<file path="src/rtl/light_phase_monitor_if.sv">
// Light color type shared with the controller, plus the record handshake
// interface carrying {color, duration} records to a consumer.
package light_pkg;
  typedef enum logic [1:0] {RED = 2'd0, GREEN = 2'd1, YELLOW = 2'd2} light_t;
endpackage

interface light_phase_monitor_if #(parameter int DUR_W = 8);
  import light_pkg::*;

  logic             rec_valid;
  logic             rec_ready;
  light_t           rec_color;
  logic [DUR_W-1:0] rec_dur;

  modport master (output rec_valid, rec_color, rec_dur, input rec_ready);
  modport slave  (input rec_valid, rec_color, rec_dur, output rec_ready);
endinterface

</file>
<file path="src/rtl/light_phase_monitor.sv">
// Measures each light phase, checks the RED->GREEN->YELLOW->RED order and
// queues one {color, duration} record per completed phase in a show-ahead FIFO.
module light_phase_monitor
  import light_pkg::*;
#(
  parameter int DUR_W      = 8,
  parameter int FIFO_DEPTH = 4,
  parameter int MAX_DUR    = 200
) (
  input  logic                          clk,
  input  logic                          rst,
  input  light_t                        color,
  light_phase_monitor_if.master         rec,
  output logic [$clog2(FIFO_DEPTH):0]   fifo_level,
  output logic [15:0]                   cycle_count,
  output logic                          seq_err,
  output logic                          timeout,
  output logic                          overflow
);

  localparam int AW = $clog2(FIFO_DEPTH);
  localparam logic [DUR_W-1:0]          DUR_SAT   = '1;
  localparam logic [DUR_W:0]            TIMEOUT_V = (DUR_W+1)'(MAX_DUR);
  localparam logic [$clog2(FIFO_DEPTH):0] FULL_LVL = ($clog2(FIFO_DEPTH)+1)'(FIFO_DEPTH);

  logic             armed;
  light_t           cur;
  logic [DUR_W-1:0] dur;
  logic [DUR_W:0]   dur_inc;

  light_t           mem_color [FIFO_DEPTH];
  logic [DUR_W-1:0] mem_dur   [FIFO_DEPTH];
  logic [AW-1:0]    wr_ptr;
  logic [AW-1:0]    rd_ptr;

  logic color_ok, boundary, legal, full, push, pop;

  always_comb begin
    color_ok = (color == RED) || (color == GREEN) || (color == YELLOW);
    boundary = armed && color_ok && (color != cur);
    legal    = ((cur == RED)    && (color == GREEN))  ||
               ((cur == GREEN)  && (color == YELLOW)) ||
               ((cur == YELLOW) && (color == RED));
    dur_inc  = {1'b0, dur} + 1'b1;
    full     = (fifo_level == FULL_LVL);
    pop      = rec.rec_valid && rec.rec_ready;
    // A full FIFO can still accept a record when the head leaves on the same edge.
    push     = boundary && (!full || pop);
  end

  // Empty FIFO presents a neutral head rather than stale storage.
  assign rec.rec_valid = (fifo_level != '0);
  assign rec.rec_color = rec.rec_valid ? mem_color[rd_ptr] : RED;
  assign rec.rec_dur   = rec.rec_valid ? mem_dur[rd_ptr]   : '0;

  always_ff @(posedge clk) begin
    if (rst) begin
      armed       <= 1'b0;
      cur         <= RED;
      dur         <= '0;
      cycle_count <= '0;
      seq_err     <= 1'b0;
      timeout     <= 1'b0;
      overflow    <= 1'b0;
      wr_ptr      <= '0;
      rd_ptr      <= '0;
      fifo_level  <= '0;
    end else begin
      if (!armed) begin
        cur   <= color;
        dur   <= DUR_W'(1);
        armed <= 1'b1;
      end else if (!color_ok) begin
        seq_err <= 1'b1;
      end else if (color == cur) begin
        if (dur != DUR_SAT) dur <= dur_inc[DUR_W-1:0];
        if (dur_inc == TIMEOUT_V) timeout <= 1'b1;
      end else begin
        if (!legal) seq_err <= 1'b1;
        if ((cur == YELLOW) && (color == RED)) cycle_count <= cycle_count + 16'd1;
        cur <= color;
        dur <= DUR_W'(1);
      end

      if (push) wr_ptr <= wr_ptr + 1'b1;
      if (pop)  rd_ptr <= rd_ptr + 1'b1;
      if (push && !pop)      fifo_level <= fifo_level + 1'b1;
      else if (pop && !push) fifo_level <= fifo_level - 1'b1;
      if (boundary && full && !pop) overflow <= 1'b1;
    end
  end

  always_ff @(posedge clk) begin
    if (push) begin
      mem_color[wr_ptr] <= cur;
      mem_dur[wr_ptr]   <= dur;
    end
  end

endmodule
</file>
<file path="src/flat_wrapper.sv">
// flat-port wrapper written by rule: the top's interface ports become plain ports
module light_phase_monitor_flat import light_pkg::*;
#(
  parameter int DUR_W      = 8,
  parameter int FIFO_DEPTH = 4,
  parameter int MAX_DUR    = 200
)
  (clk, rst, color, fifo_level, cycle_count, seq_err, timeout, overflow, rec_rec_valid, rec_rec_color, rec_rec_dur, rec_rec_ready);
  light_phase_monitor_if #(.DUR_W(DUR_W)) rec_i ();
  input  logic clk;
  input  logic rst;
  input  light_t color;
  output logic [$clog2(FIFO_DEPTH):0] fifo_level;
  output logic [15:0] cycle_count;
  output logic seq_err;
  output logic timeout;
  output logic overflow;
  output wire logic [$bits(rec_i.rec_valid)-1:0] rec_rec_valid;
  output wire logic [$bits(rec_i.rec_color)-1:0] rec_rec_color;
  output wire logic [$bits(rec_i.rec_dur)-1:0] rec_rec_dur;
  input wire logic [$bits(rec_i.rec_ready)-1:0] rec_rec_ready;
  assign rec_rec_valid = rec_i.rec_valid;
  assign rec_rec_color = rec_i.rec_color;
  assign rec_rec_dur = rec_i.rec_dur;
  assign rec_i.rec_ready = rec_rec_ready;
  light_phase_monitor #(.DUR_W(DUR_W), .FIFO_DEPTH(FIFO_DEPTH), .MAX_DUR(MAX_DUR)) u_core (.clk(clk), .rst(rst), .color(color), .rec(rec_i), .fifo_level(fifo_level), .cycle_count(cycle_count), .seq_err(seq_err), .timeout(timeout), .overflow(overflow));
endmodule
</file>
<file path="config.mk">
export PLATFORM = ihp-sg13g2
export DESIGN_NAME = light_phase_monitor_flat
export DESIGN_NICKNAME = d
export VERILOG_FILES = /design/src/rtl/light_phase_monitor_if.sv /design/src/rtl/light_phase_monitor.sv /design/src/flat_wrapper.sv
export SDC_FILE = /design/constraint.sdc
export NUM_CORES = 1
export LEC_CHECK = 0
export BUFFER_PORTS_ARGS = -buffer_cell sg13g2_buf_2
export CORE_ASPECT_RATIO = 2
export CORE_MARGIN = 22
export CORE_UTILIZATION = 45
export CTS_CLUSTER_SIZE = 7
export DETAILED_ROUTE_END_ITERATION = 8
export PLACE_DENSITY = 0.65
export SYNTH_ARGS = -nofsm -noshare
export SYNTH_HDL_FRONTEND = slang
export SYNTH_SLANG_ARGS = --single-unit
</file>
<file path="constraint.sdc">
create_clock -name clk -period 3.09 [get_ports clk]
set_clock_uncertainty 0.1 [all_clocks]
set_input_delay 0.618 -clock clk [delete_from_list [all_inputs] [get_ports clk]]
set_output_delay 0.618 -clock clk [all_outputs]
set_load 0.01 [all_outputs]
</file>
Word-level counts from Yosys, hierarchy flattened:

Memories as Yosys holds them, arrays and structs flattened. A register that Yosys moved wholly into a read port is not among the register bits.
Index checks and enable logic that the tools add are counted.

* add/subtract/negate cells: 6
* eq/ne operators: 15
* mux-type cells: 21
* bitwise gates (word level): 2
* reduce and logical (&&, ||, !) cells: 30

Operators by type and width (number)
* two-way mux 8 bit: 3
* adder 16 x 1 -> 16 bit, second input constant: 1
* two-way mux 2 bit: 8
* logical AND 1 bit: 11
* inequality test 2 bit, second input constant: 5
* adder 8 x 1 -> 9 bit, second input constant: 1
* equality test 9 x 8 -> 1 bit, second input constant: 1
* two-way mux 1 bit: 8
* inequality test 8 bit, second input constant: 1
* AND reduction 4 bit: 2
* two-way mux 3 bit: 2
* AND reduction 2 bit: 3
* logical OR 1 bit: 5
* adder 2 x 1 -> 2 bit, second input constant: 2
* equality test 2 x 1 -> 1 bit, second input constant: 2
* equality test 2 bit, second input constant: 2
* logical NOT 2 bit: 2
* adder 3 x 1 -> 3 bit, second input constant: 1
* equality test 3 bit, second input constant: 1
* logical NOT 1 bit: 3
* inequality test 3 bit, second input constant: 1
* AND reduction 3 bit: 1
* nonzero test 3 bit: 1
* subtractor 3 x 1 -> 3 bit, second input constant: 1
* other kinds (5): 6

* register bits: 37
* RAM bits: 40
* bits of input ports: 5
* output and inout port bits: 33
* word-level logic and storage cells: 87
* memories kept: 2

Memories
* u_core.mem_dur: words 4, bits a word 8, read ports 1, clocked after Yosys merged registers in 1, wr ports 1, line light_phase_monitor.sv:32 `logic [DUR_W-1:0] mem_dur [FIFO_DEPTH];`
* u_core.mem_color: words 4, bits a word 2, read ports 1, clocked after Yosys merged registers in 1, wr ports 1, line light_phase_monitor.sv:31 `light_t mem_color [FIFO_DEPTH];`

Logic depth before layout (Yosys ltp):

Gate-level depths: netlist (run 1).

* depth in word-level cells: 10
* gate-level depth with buffers: 7
* mapped depth without buffers: 5

Least setup slack after synthesis (run 1):

No wires, ideal clock.

* kind: in2reg
* start: in color[0]
* end: mem u_core.mem_color[2][0] (netlist bit)
* setup time: 0.118 ns
* arrival: 1.491 ns
* data required time: 2.872 ns
* slack: 1.381 ns
* cell stages on the path: 7
* path buffers: 2
* path through: buf_4 > xnor2_1 > a221oi_1 > and2_1 > nand3b_1 > buf_4 > mux2_1

* longest elaborated chain between the ends: 8
* elaborated cells between the ends (all ways): 11
* those cells by class: 3 x eq/ne; 2 x mux; 6 x reduce/logical

Ends and longest elaborated chain
* start, declared: line flat_wrapper.sv:12 `input light_t color;`
* equality test 2 x 1 -> 1 bit or logical NOT 2 bit (tied branches): line light_phase_monitor.sv:39 `color_ok = (color == RED) || (color == GREEN) || (color == YELLOW);`
* logical OR 1 bit (2 in a row): line light_phase_monitor.sv:39
* logical AND 1 bit: line light_phase_monitor.sv:40 `boundary = armed && color_ok && (color != cur);`
* logical AND 1 bit *: line light_phase_monitor.sv:40
* logical AND 1 bit *: line light_phase_monitor.sv:48 `push = boundary && (!full || pop);`
* two-way mux 1 bit *: line light_phase_monitor.sv:94 `if (push) begin`
* two-way mux 1 bit (not written as such) *: line light_phase_monitor.sv:95 `mem_color[wr_ptr] <= cur;`
* end, declared: line light_phase_monitor.sv:31

Mark *: on every way between the ends. The rest lies on a longest branch, timed or not.

==> out/metrics.csv, run 1 <==
metric,value,unit
Commonest cells post-synth,"dfrbpq_1, mux2_1, nor2_1, nand2_1",
Diodes inserted,0,
TritonCTS Buffers,17,
I/O pin cnt,38,
"antenna viol nets, final",0,
Final GP Congestion,0.514,
"Largest stage delay, worst path",0.39,ns
CTS root buf,buf_8,
Tap Count,0,
DR iter-0 viols,145,
RR Endpoint,u_core.mem_dur[3][0],
worst slew pin tran,0.440,ns
CP cell instances,"buf_1, mux4_1, nor2b_1, buf_2",
Metal4 WL post-DR,254,µm
Residual DRC,0,
Setup WS post-layout,0.944,ns
Vias per Instance,5.52,
outcome,finished with violations,
most frequent cell after synthesis,dfrbpq_1,
most frequently used flop master after synthesis,dfrbpq_1,
Std-Cell Rows,46,
die area,0.0291,mm²
DR pass1 iterations,4,
Crit path max-delay family,buffers and inverters,
crit path DAT,1.43,ns
post-detail-place hpwl,9.10,mm
startpoint types,flop,
"worst slack, placed",0.794,ns
Hold Path Depth,2,
Resize count post-CTS,0,
clock sink count,79,
Initial Util,0.458,
Core Footprint,0.0153,mm²
first-pass GRT wire length,18.1,mm
initial antenna violation count,0,
Post-layout nets,485,
fraction of layout cells with a size suffix above 1,0.115,
endpoints failing setup,0,
final WL,11.5,mm
gr ovfl total,0,
Hold Path End,u_core.overflow,
Post-Syn Area,0.00700,mm²
power density over the cells,314,mW/mm²
largest net degree at the start of global routing,17,
register bit count reported by yosys,79,
Leakage,460,nW
failing checks,max-fanout violations,
WL per Instance,24.1,µm
Peak supply drop,0.00285,V
Crit path required time,2.37,ns
Synth cell types,30,
"Slowest-stage cell, CP",buf_1,
vias in the first global route,2719,
Worst Hold Class,flop to flop,
critical path buffer and inverter count,2,
syn_area_per_cell,20.6,µm²
DRT Metal2 WL,7.01,mm
Mapped Cells,340,
"area leader, netlist",dfrbpq_1,
Worst Setup End Kind,output pin,
hold buffer count at CTS,0,
CTS tree,built,
Setup TNS Final,0,ns
R2R Setup Slk,1.41,ns
Metal3 WL,4.25,mm
Die Span X,132,µm
cell count after placement,461,
H-Tree Depth,4,
Die H,220,µm
Total Routing Usage GR,0.0577,
Slew Limit Fails,0,
worst hold start,u_core.overflow,
CP Depth,4,
period utilisation layout,0.694,
fillers,839,
relative slew slack,0.824,
Layout area overhead,23.4,%
Clock Latency Late Sink,0.30,ns
fin cells,479,
max capacitance violation total,0,
Final Hold Fails,0,
Achievable Freq,466,MHz
Port-buffer cells,37,
synth top area cells,"dfrbpq_1, mux2_1, mux4_1",
sequential area share after synthesis,0.553,
worst-path maximum fanout,8,
Max clock buf depth,2,
Reg-to-Reg Start,u_core.cur[1],
unrepaired setup endpoints after global routing,false,
setup bufs post-CTS,0,
Setup CP Type,flop to output pin,
Worst-path clk slew,0.03,ns
share of the synthesized area in the top cell type,0.553,
R2R depth,6,
minimum clock period after layout,2.15,ns
Vias,2644,
max-fanout violation count,1,
Ys Warns,1,
## power breakdown
| part | switching (mW) | internal [mW] |
|---|---|---|
| registers | 0.0186 | 1.45 |
| clock network | 0.325 | 0.775 |
| logic | 0.0669 | 0.0772 |
| total | 0.411 | 2.30 |
## final cells by class
type / instances / area (µm²) / share of cell area
inverters: 9 / 49.0 / 0.00567
repair buffers: 60 / 503 / 0.0582
flip-flops and latches: 79 / 3870 / 0.448
clock inverters: 1 / 5.44 / 0.000630
tie cells: 79 / 573 / 0.0664
clock buffers: 17 / 749 / 0.0868
multi-input cells: 234 / 2890 / 0.334
## through the flow
step	instance area, µm²	power [mW]	utilization	hold slack [ns]
after floorplan	7560	1.59	-	0.187
after global placement	7880	1.62	0.516	0.193
after detailed placement	7880	1.62	0.516	0.181
after CTS	8640	2.73	0.565	0.189
after global routing	8640	2.79	0.565	0.208
final	8640	2.71	0.565	0.183
## logic make-up (layout without fill, tap and decap cells)
group | after synthesis | in the layout | share of synthesized area
simple gates | 140 | 140 | 0.178
compound gates | 23 | 23 | 0.0324
other cells | 1 | 79 | 0.00104
mux | 50 | 50 | 0.158
flops | 79 | 79 | 0.553
buf+inv | 26 | 87 | 0.0332
xor+xnor | 21 | 21 | 0.0436
## layer usage
layer,part of all wire,vias to the layer above,GRT usage
Metal1,-,1466,-
Metal2,0.61,1137,0.166
Metal3,0.37,41,0.0762
Metal4,0.022,0,0
Metal5,0,-,0
## flip-flops by register name, summed over array words and instances, names as in the netlist, named ones only
signal / cells
u_core.timeout: 1
u_core.overflow: 1
u_core.cur: 2
u_core.mem_color: 8
u_core.rd_ptr: 2
u_core.seq_err: 1
u_core.mem_dur: 32
u_core.dur: 8
u_core.armed: 1
u_core.cycle_count: 16
u_core.fifo_level: 3
u_core.wr_ptr: 2
## cell usage in the layout, fill, tap and decap left out, types with 4 or more instances in the layout
master    instances
nor2b_1          12
buf_2            37
and2_1           10
buf_1            23
o21ai_1           5
nand3_1          15
nand4_1           6
xor2_1           15
inv_1            10
tiehi            79
nand2b_1          4
dfrbpq_1         79
mux2_1           40
and3_1            5
buf_16           16
mux4_1           10
nor2_1           34
nand2_1          26
nor3_1           10
xnor2_1           6
a21oi_1          13
nor4_1            6
## worst min-delay path: stages, from the launching register on
cell and delay (ns):
dfrbpq_1 0.17, a21oi_1 0.05, nor2_1 0.03
## worst max-delay path by stage
stage              from                     end
3_5_place_dp   color[0]    u_core.mem_dur[3][4]
2_1_floorplan  color[0]  u_core.mem_color[2][0]
5_1_grt            flop        rec_rec_color[0]
6_report           flop        rec_rec_color[1]
3_3_place_gp   color[0]  u_core.mem_color[3][1]
4_1_cts            flop        rec_rec_color[1]
Note: power is estimated with default switching activity, not from simulation.
==> run 2, diff against run 1 <==
Settings changed: ABC_AREA from default to 1.
Clock period 3.09 ns to 2 ns, I/O delays scaled along.
==> run 2 against run 1 <==
The run still ends with max-fanout violations unresolved. Non-clock buffer count up 8. First-iteration DRC count fell by 15%. Sequential power increased by 61%. Die area shrank 0.78%. Largest cell class unchanged. Largest power group unchanged.
==> out/metrics.csv, run 2 <==
metric,value,unit
register bit count reported by yosys,79,
share of the synthesized area in the top cell type,0.559,
worst slew pin tran,0.214,ns
Resize count post-CTS,0,
Port-buffer cells,37,
Synth cell types,27,
DR pass1 iterations,4,
Mapped Cells,451,
CP cell instances,"inv_1, buf_1, buf_1, a21oi_1, o21ai_1, a21oi_1, buf_2",
Layout area overhead,25.2,%
WL per Instance,20.6,µm
clock sink count,79,
most frequent cell after synthesis,dfrbpq_1,
outcome,finished with violations,
H-Tree Depth,4,
max FFs per register,32,
syn_area_per_cell,15.3,µm²
initial antenna violation count,0,
unrepaired setup endpoints after global routing,false,
TritonCTS Buffers,17,
Vias,3192,
Setup TNS Final,0,ns
fraction of synthesized area in multiplexers,0.00262,
"area leader, netlist",dfrbpq_1,
Tap Count,0,
Commonest cells post-synth,"dfrbpq_1, inv_1, nand2_1, a21oi_1, o21ai_1",
"Slowest-stage cell, CP",buf_1,
relative slew slack,0.915,
Diodes inserted,0,
CTS tree,built,
endpoints failing setup,0,
synth top area cells,"dfrbpq_1, a21oi_1, o21ai_1",
Reg with most FFs,u_core.mem_dur,
final core utilization,0.570,
Leakage,451,nW
Crit path required time,1.50,ns
main combinational cell family by area after synthesis,simple AND/OR/NAND/NOR gates,
DR iter-0 viols,123,
most frequent cells in the layout,"dfrbpq_1, tiehi, inv_1, nand2_1, a21oi_1",
Worst Hold Class,flop to flop,
"Largest stage delay, worst path",0.21,ns
max capacitance violation total,0,
Compound-Gate Fraction of Synth Area,0.135,
"antenna viol nets, final",0,
Peak supply drop,0.00316,V
post-detail-place hpwl,9.74,mm
Vias per Instance,5.35,
minimum clock period after layout,1.77,ns
Residual DRC,0,
Max clock buf depth,2,
setup bufs post-CTS,0,
PnR Total Power,4.48,mW
period utilisation layout,0.885,
Final GP Congestion,0.514,
final WL,12.3,mm
Setup CP Type,flop to output pin,
vias in the first global route,3119,
crit path DAT,1.27,ns
biggest regs,"u_core.mem_dur x32, u_core.cycle_count x16",
Std-Cell Rows,46,
Ys Warns,1,
largest net degree at the start of global routing,17,
sequential area share after synthesis,0.559,
Worst Setup End Kind,output pin,
CTS root buf,buf_8,
die area,0.0289,mm²
gr ovfl total,0,
Post-layout nets,603,
Total Routing Usage GR,0.0617,
Simple-Gate Fraction of Synth Area,0.228,
Core Footprint,0.0152,mm²
failing checks,max-fanout violations,
power density over the cells,517,mW/mm²
first-pass GRT wire length,19.7,mm
Final Hold Fails,0,
worst-path maximum fanout,8,
fraction of layout cells with a size suffix above 1,0.131,
Post-Syn Area,0.00692,mm²
hold buffer count at CTS,0,
Worst-path clk slew,0.03,ns
xor/xnor share of the synthesized area,0.00210,
Clock Latency Late Sink,0.29,ns
Die H,219,µm
most frequently used flop master after synthesis,dfrbpq_1,
Initial Util,0.456,
Die Span X,132,µm
I/O pin cnt,38,
max-fanout violation count,1,
Slew Limit Fails,0,
Achievable Freq,565,MHz
startpoint types,flop,
[run 2: final timing paths]
| path | slack [ns] | to | depth (start not counted) | from |
|---|---|---|---|---|
| hold / removal | 0.19 | u_core.mem_dur[1][5] | 2 | u_core.mem_dur[1][5] |
| setup / recovery | 0.23 | rec_rec_dur[1] | 7 | flop |
| setup reg to reg | 0.29 | u_core.cycle_count[15] | 10 | u_core.cycle_count[0] |
| hold reg to reg | 0.19 | u_core.mem_dur[1][5] | 2 | u_core.mem_dur[1][5] |
[run 2: per-stage QoR]
stage | hold WS (ns) | std cells | cell area, µm² | setup WS, ns
floorplan | 0.166 | 529 | 7490 | 0.443
global placement | 0.175 | 579 | 7910 | 0.192
detailed placement | 0.182 | 579 | 7910 | 0.135
CTS | 0.190 | 597 | 8670 | 0.192
global route | 0.198 | 597 | 8670 | 0.0204
finish | 0.187 | 597 | 8670 | 0.229
[run 2: cell type report]
class	instances	area, µm²
fill	851	6520
tie	79	573
inverter	61	359
sequential	79	3870
multi-input combinational	292	2540
clock buffer	17	749
clock inverter	1	5.44
timing repair buffer	68	566
[run 2: per-layer routing]
metal / vias to the layer above / wire (µm) / global-route usage
Metal5: - / 19 / 0
Metal4: 3 / 260 / 0
Metal3: 52 / 4510 / 0.0807
Metal2: 1386 / 7490 / 0.179
Metal1: 1751 / - / -
[run 2: worst max-delay path: cells and delay by family (launching register included)]
kind,cells,cell delay (ns)
AO/OA/AOI/OAI,3,0.24
flip-flops,1,0.20
buffers and inverters,4,0.55
[run 2: kinds of logic after synthesis]
group | count (synthesis)
AO/OA/AOI/OAI | 103
XOR/XNOR | 1
buffers and inverters | 79
flip-flops | 79
multiplexers | 1
other | 1
AND/OR/NAND/NOR | 187
[run 2: power by group]
group,internal (mW),switching [mW]
registers,2.32,0.0529
clock network,1.20,0.498
logic,0.158,0.260
total,3.67,0.810
==> run 3, diff against run 2 <==
Settings changed: CTS_BUF_LIST from default to sg13g2_buf_4 sg13g2_buf_8.
==> run 3 against run 2 <==
The flow still finishes with violations (max-fanout violations). Global-route usage hardly changed. Final cell count is the same. Critical path depth rose by 3. Register-to-register slack about the same. Routed wire length is 0.33% lower. Critical path type is now flop to flop. Largest power group unchanged. Highest routed layer is now Metal4.
==> out/metrics.csv, run 3 (same netlist as run 2, synthesis figures left out) <==
metric,value,unit
outcome,finished with violations,
failing checks,max-fanout violations,
period utilisation layout,0.857,
startpoint types,flop,
RR Endpoint,u_core.cycle_count[15],
Initial Util,0.456,
fillers,883,
I/O pin cnt,38,
Achievable Freq,583,MHz
Std-Cell Rows,46,
DR pass1 iterations,4,
"antenna viol nets, final",0,
setup bufs post-CTS,0,
Resize count post-CTS,0,
vias in the first global route,3100,
Slew Limit Fails,0,
post-detail-place hpwl,9.74,mm
most frequent cells in the layout,"dfrbpq_1, tiehi, inv_1, nand2_1, a21oi_1",
Hold Path End,u_core.mem_dur[0][1],
Die H,219,µm
crit path DAT,1.72,ns
Port-buffer cells,37,
"Largest stage delay, worst path",0.22,ns
Setup TNS Final,0,ns
Die Span X,132,µm
"Slowest-stage cell, CP",dfrbpq_1,
R2R depth,10,
Worst Setup End Kind,flop,
CTS tree,built,
DR iter-0 viols,138,
max capacitance violation total,0,
Total Routing Usage GR,0.0614,
Layout area overhead,20.2,%
Tap Count,0,
max-fanout violation count,1,
Vias,3137,
Diodes inserted,0,
gr ovfl total,0,
unrepaired setup endpoints after global routing,false,
Leakage,461,nW
power density over the cells,458,mW/mm²
Reg-to-Reg Start,u_core.cycle_count[0],
fraction of layout cells with a size suffix above 1,0.131,
area of placed instances,0.00791,mm²
Crit path max-delay family,simple AND/OR/NAND/NOR gates,
clock sink count,79,
worst hold start,u_core.mem_dur[0][1],
area of the multi-input gates,0.00254,mm²
"worst slack, placed",0.135,ns
biggest regs,"u_core.mem_dur x32, u_core.cycle_count x16",
register area,0.00387,mm²
initial antenna violation count,0,
relative slew slack,0.915,
Crit path required time,2.01,ns
Final Hold Fails,0,
Clock Latency Late Sink,0.23,ns
Final GP Congestion,0.514,
hold buffer count at CTS,0,
max FFs per register,32,
Setup WS post-layout,0.286,ns
Core Footprint,0.0152,mm²
DRT Metal2 WL,7.59,mm
Residual DRC,0,
Metal4 WL post-DR,143,µm
DR top layer,Metal4,
Max clock buf depth,2,
die area,0.0289,mm²
Hold Path Depth,2,
Peak supply drop,0.00313,V
critical path buffer and inverter count,0,
Worst-path clk slew,0.03,ns
final core utilization,0.548,
first-pass GRT wire length,19.5,mm
H-Tree Depth,4,
largest net degree at the start of global routing,17,
Worst Hold Class,flop to flop,
worst-path maximum fanout,6,
minimum clock period after layout,1.71,ns
final WL,12.2,mm
WL per Instance,20.5,µm
endpoints failing setup,0,
TritonCTS Buffers,17,
R2R Setup Slk,0.29,ns
Metal3 WL,4.50,mm
Vias per Instance,5.25,
Final Cell Area,0.00832,mm²
CTS root buf,buf_8,
worst slew pin tran,0.213,ns
Post-layout nets,603,
Setup CP Type,flop to flop,
Reg with most FFs,u_core.mem_dur,
CP cell instances,"nand2_2, nor3_1, nand3_1, nor3_1, nand4_1, nor3_2, nand3_1, nand2_1, nand2_1, nor2b_2",
PnR Total Power,3.81,mW
run 3: layout make-up:
cell class	instances	area share
clock buffers	17	0.0482
inverters	61	0.0432
repair buffers	68	0.0681
tie cells	79	0.0689
multi-input cells	292	0.306
flip-flops and latches	79	0.465
clock inverters	1	0.000654
run 3: power by group:
part | total, mW | switching [mW] | internal, mW
Clock | 1.02 | 0.400 | 0.619
Combinational | 0.416 | 0.258 | 0.158
Sequential | 2.37 | 0.0527 | 2.32
run 3: routing by layer:
layer | up-vias | track usage
Metal5 | - | 0
Metal3 | 39 | 0.0798
Metal4 | 0 | 0
Metal1 | 1749 | -
Metal2 | 1349 | 0.178
run 3: per-stage QoR:
stage          hold WS, ns  std cells
6_report             0.189        597
5_1_grt              0.205        597
4_1_cts              0.191        597
3_5_place_dp         0.182        579
3_3_place_gp         0.175        579
2_1_floorplan        0.166        529
run 3: how the worst max path moves through the flow:
stage,startpoint,to,slack (ns),cells after the start
finish,u_core.cycle_count[0],u_core.cycle_count[15],0.29,10
global route,u_core.fifo_level[0],rec_rec_dur[2],0.09,6
CTS,u_core.cycle_count[0],u_core.cycle_count[15],0.24,10
detailed placement,color[0],u_core.mem_dur[1][3],0.14,15
global placement,color[1],u_core.cycle_count[13],0.19,13
floorplan,color[1],u_core.cycle_count[15],0.44,9
run 3: worst register-to-register path: cells and delay by family (launching register included):
kind,cells,stage delay (ns)
AND/OR/NAND/NOR,10,1.26
flip-flops,1,0.22
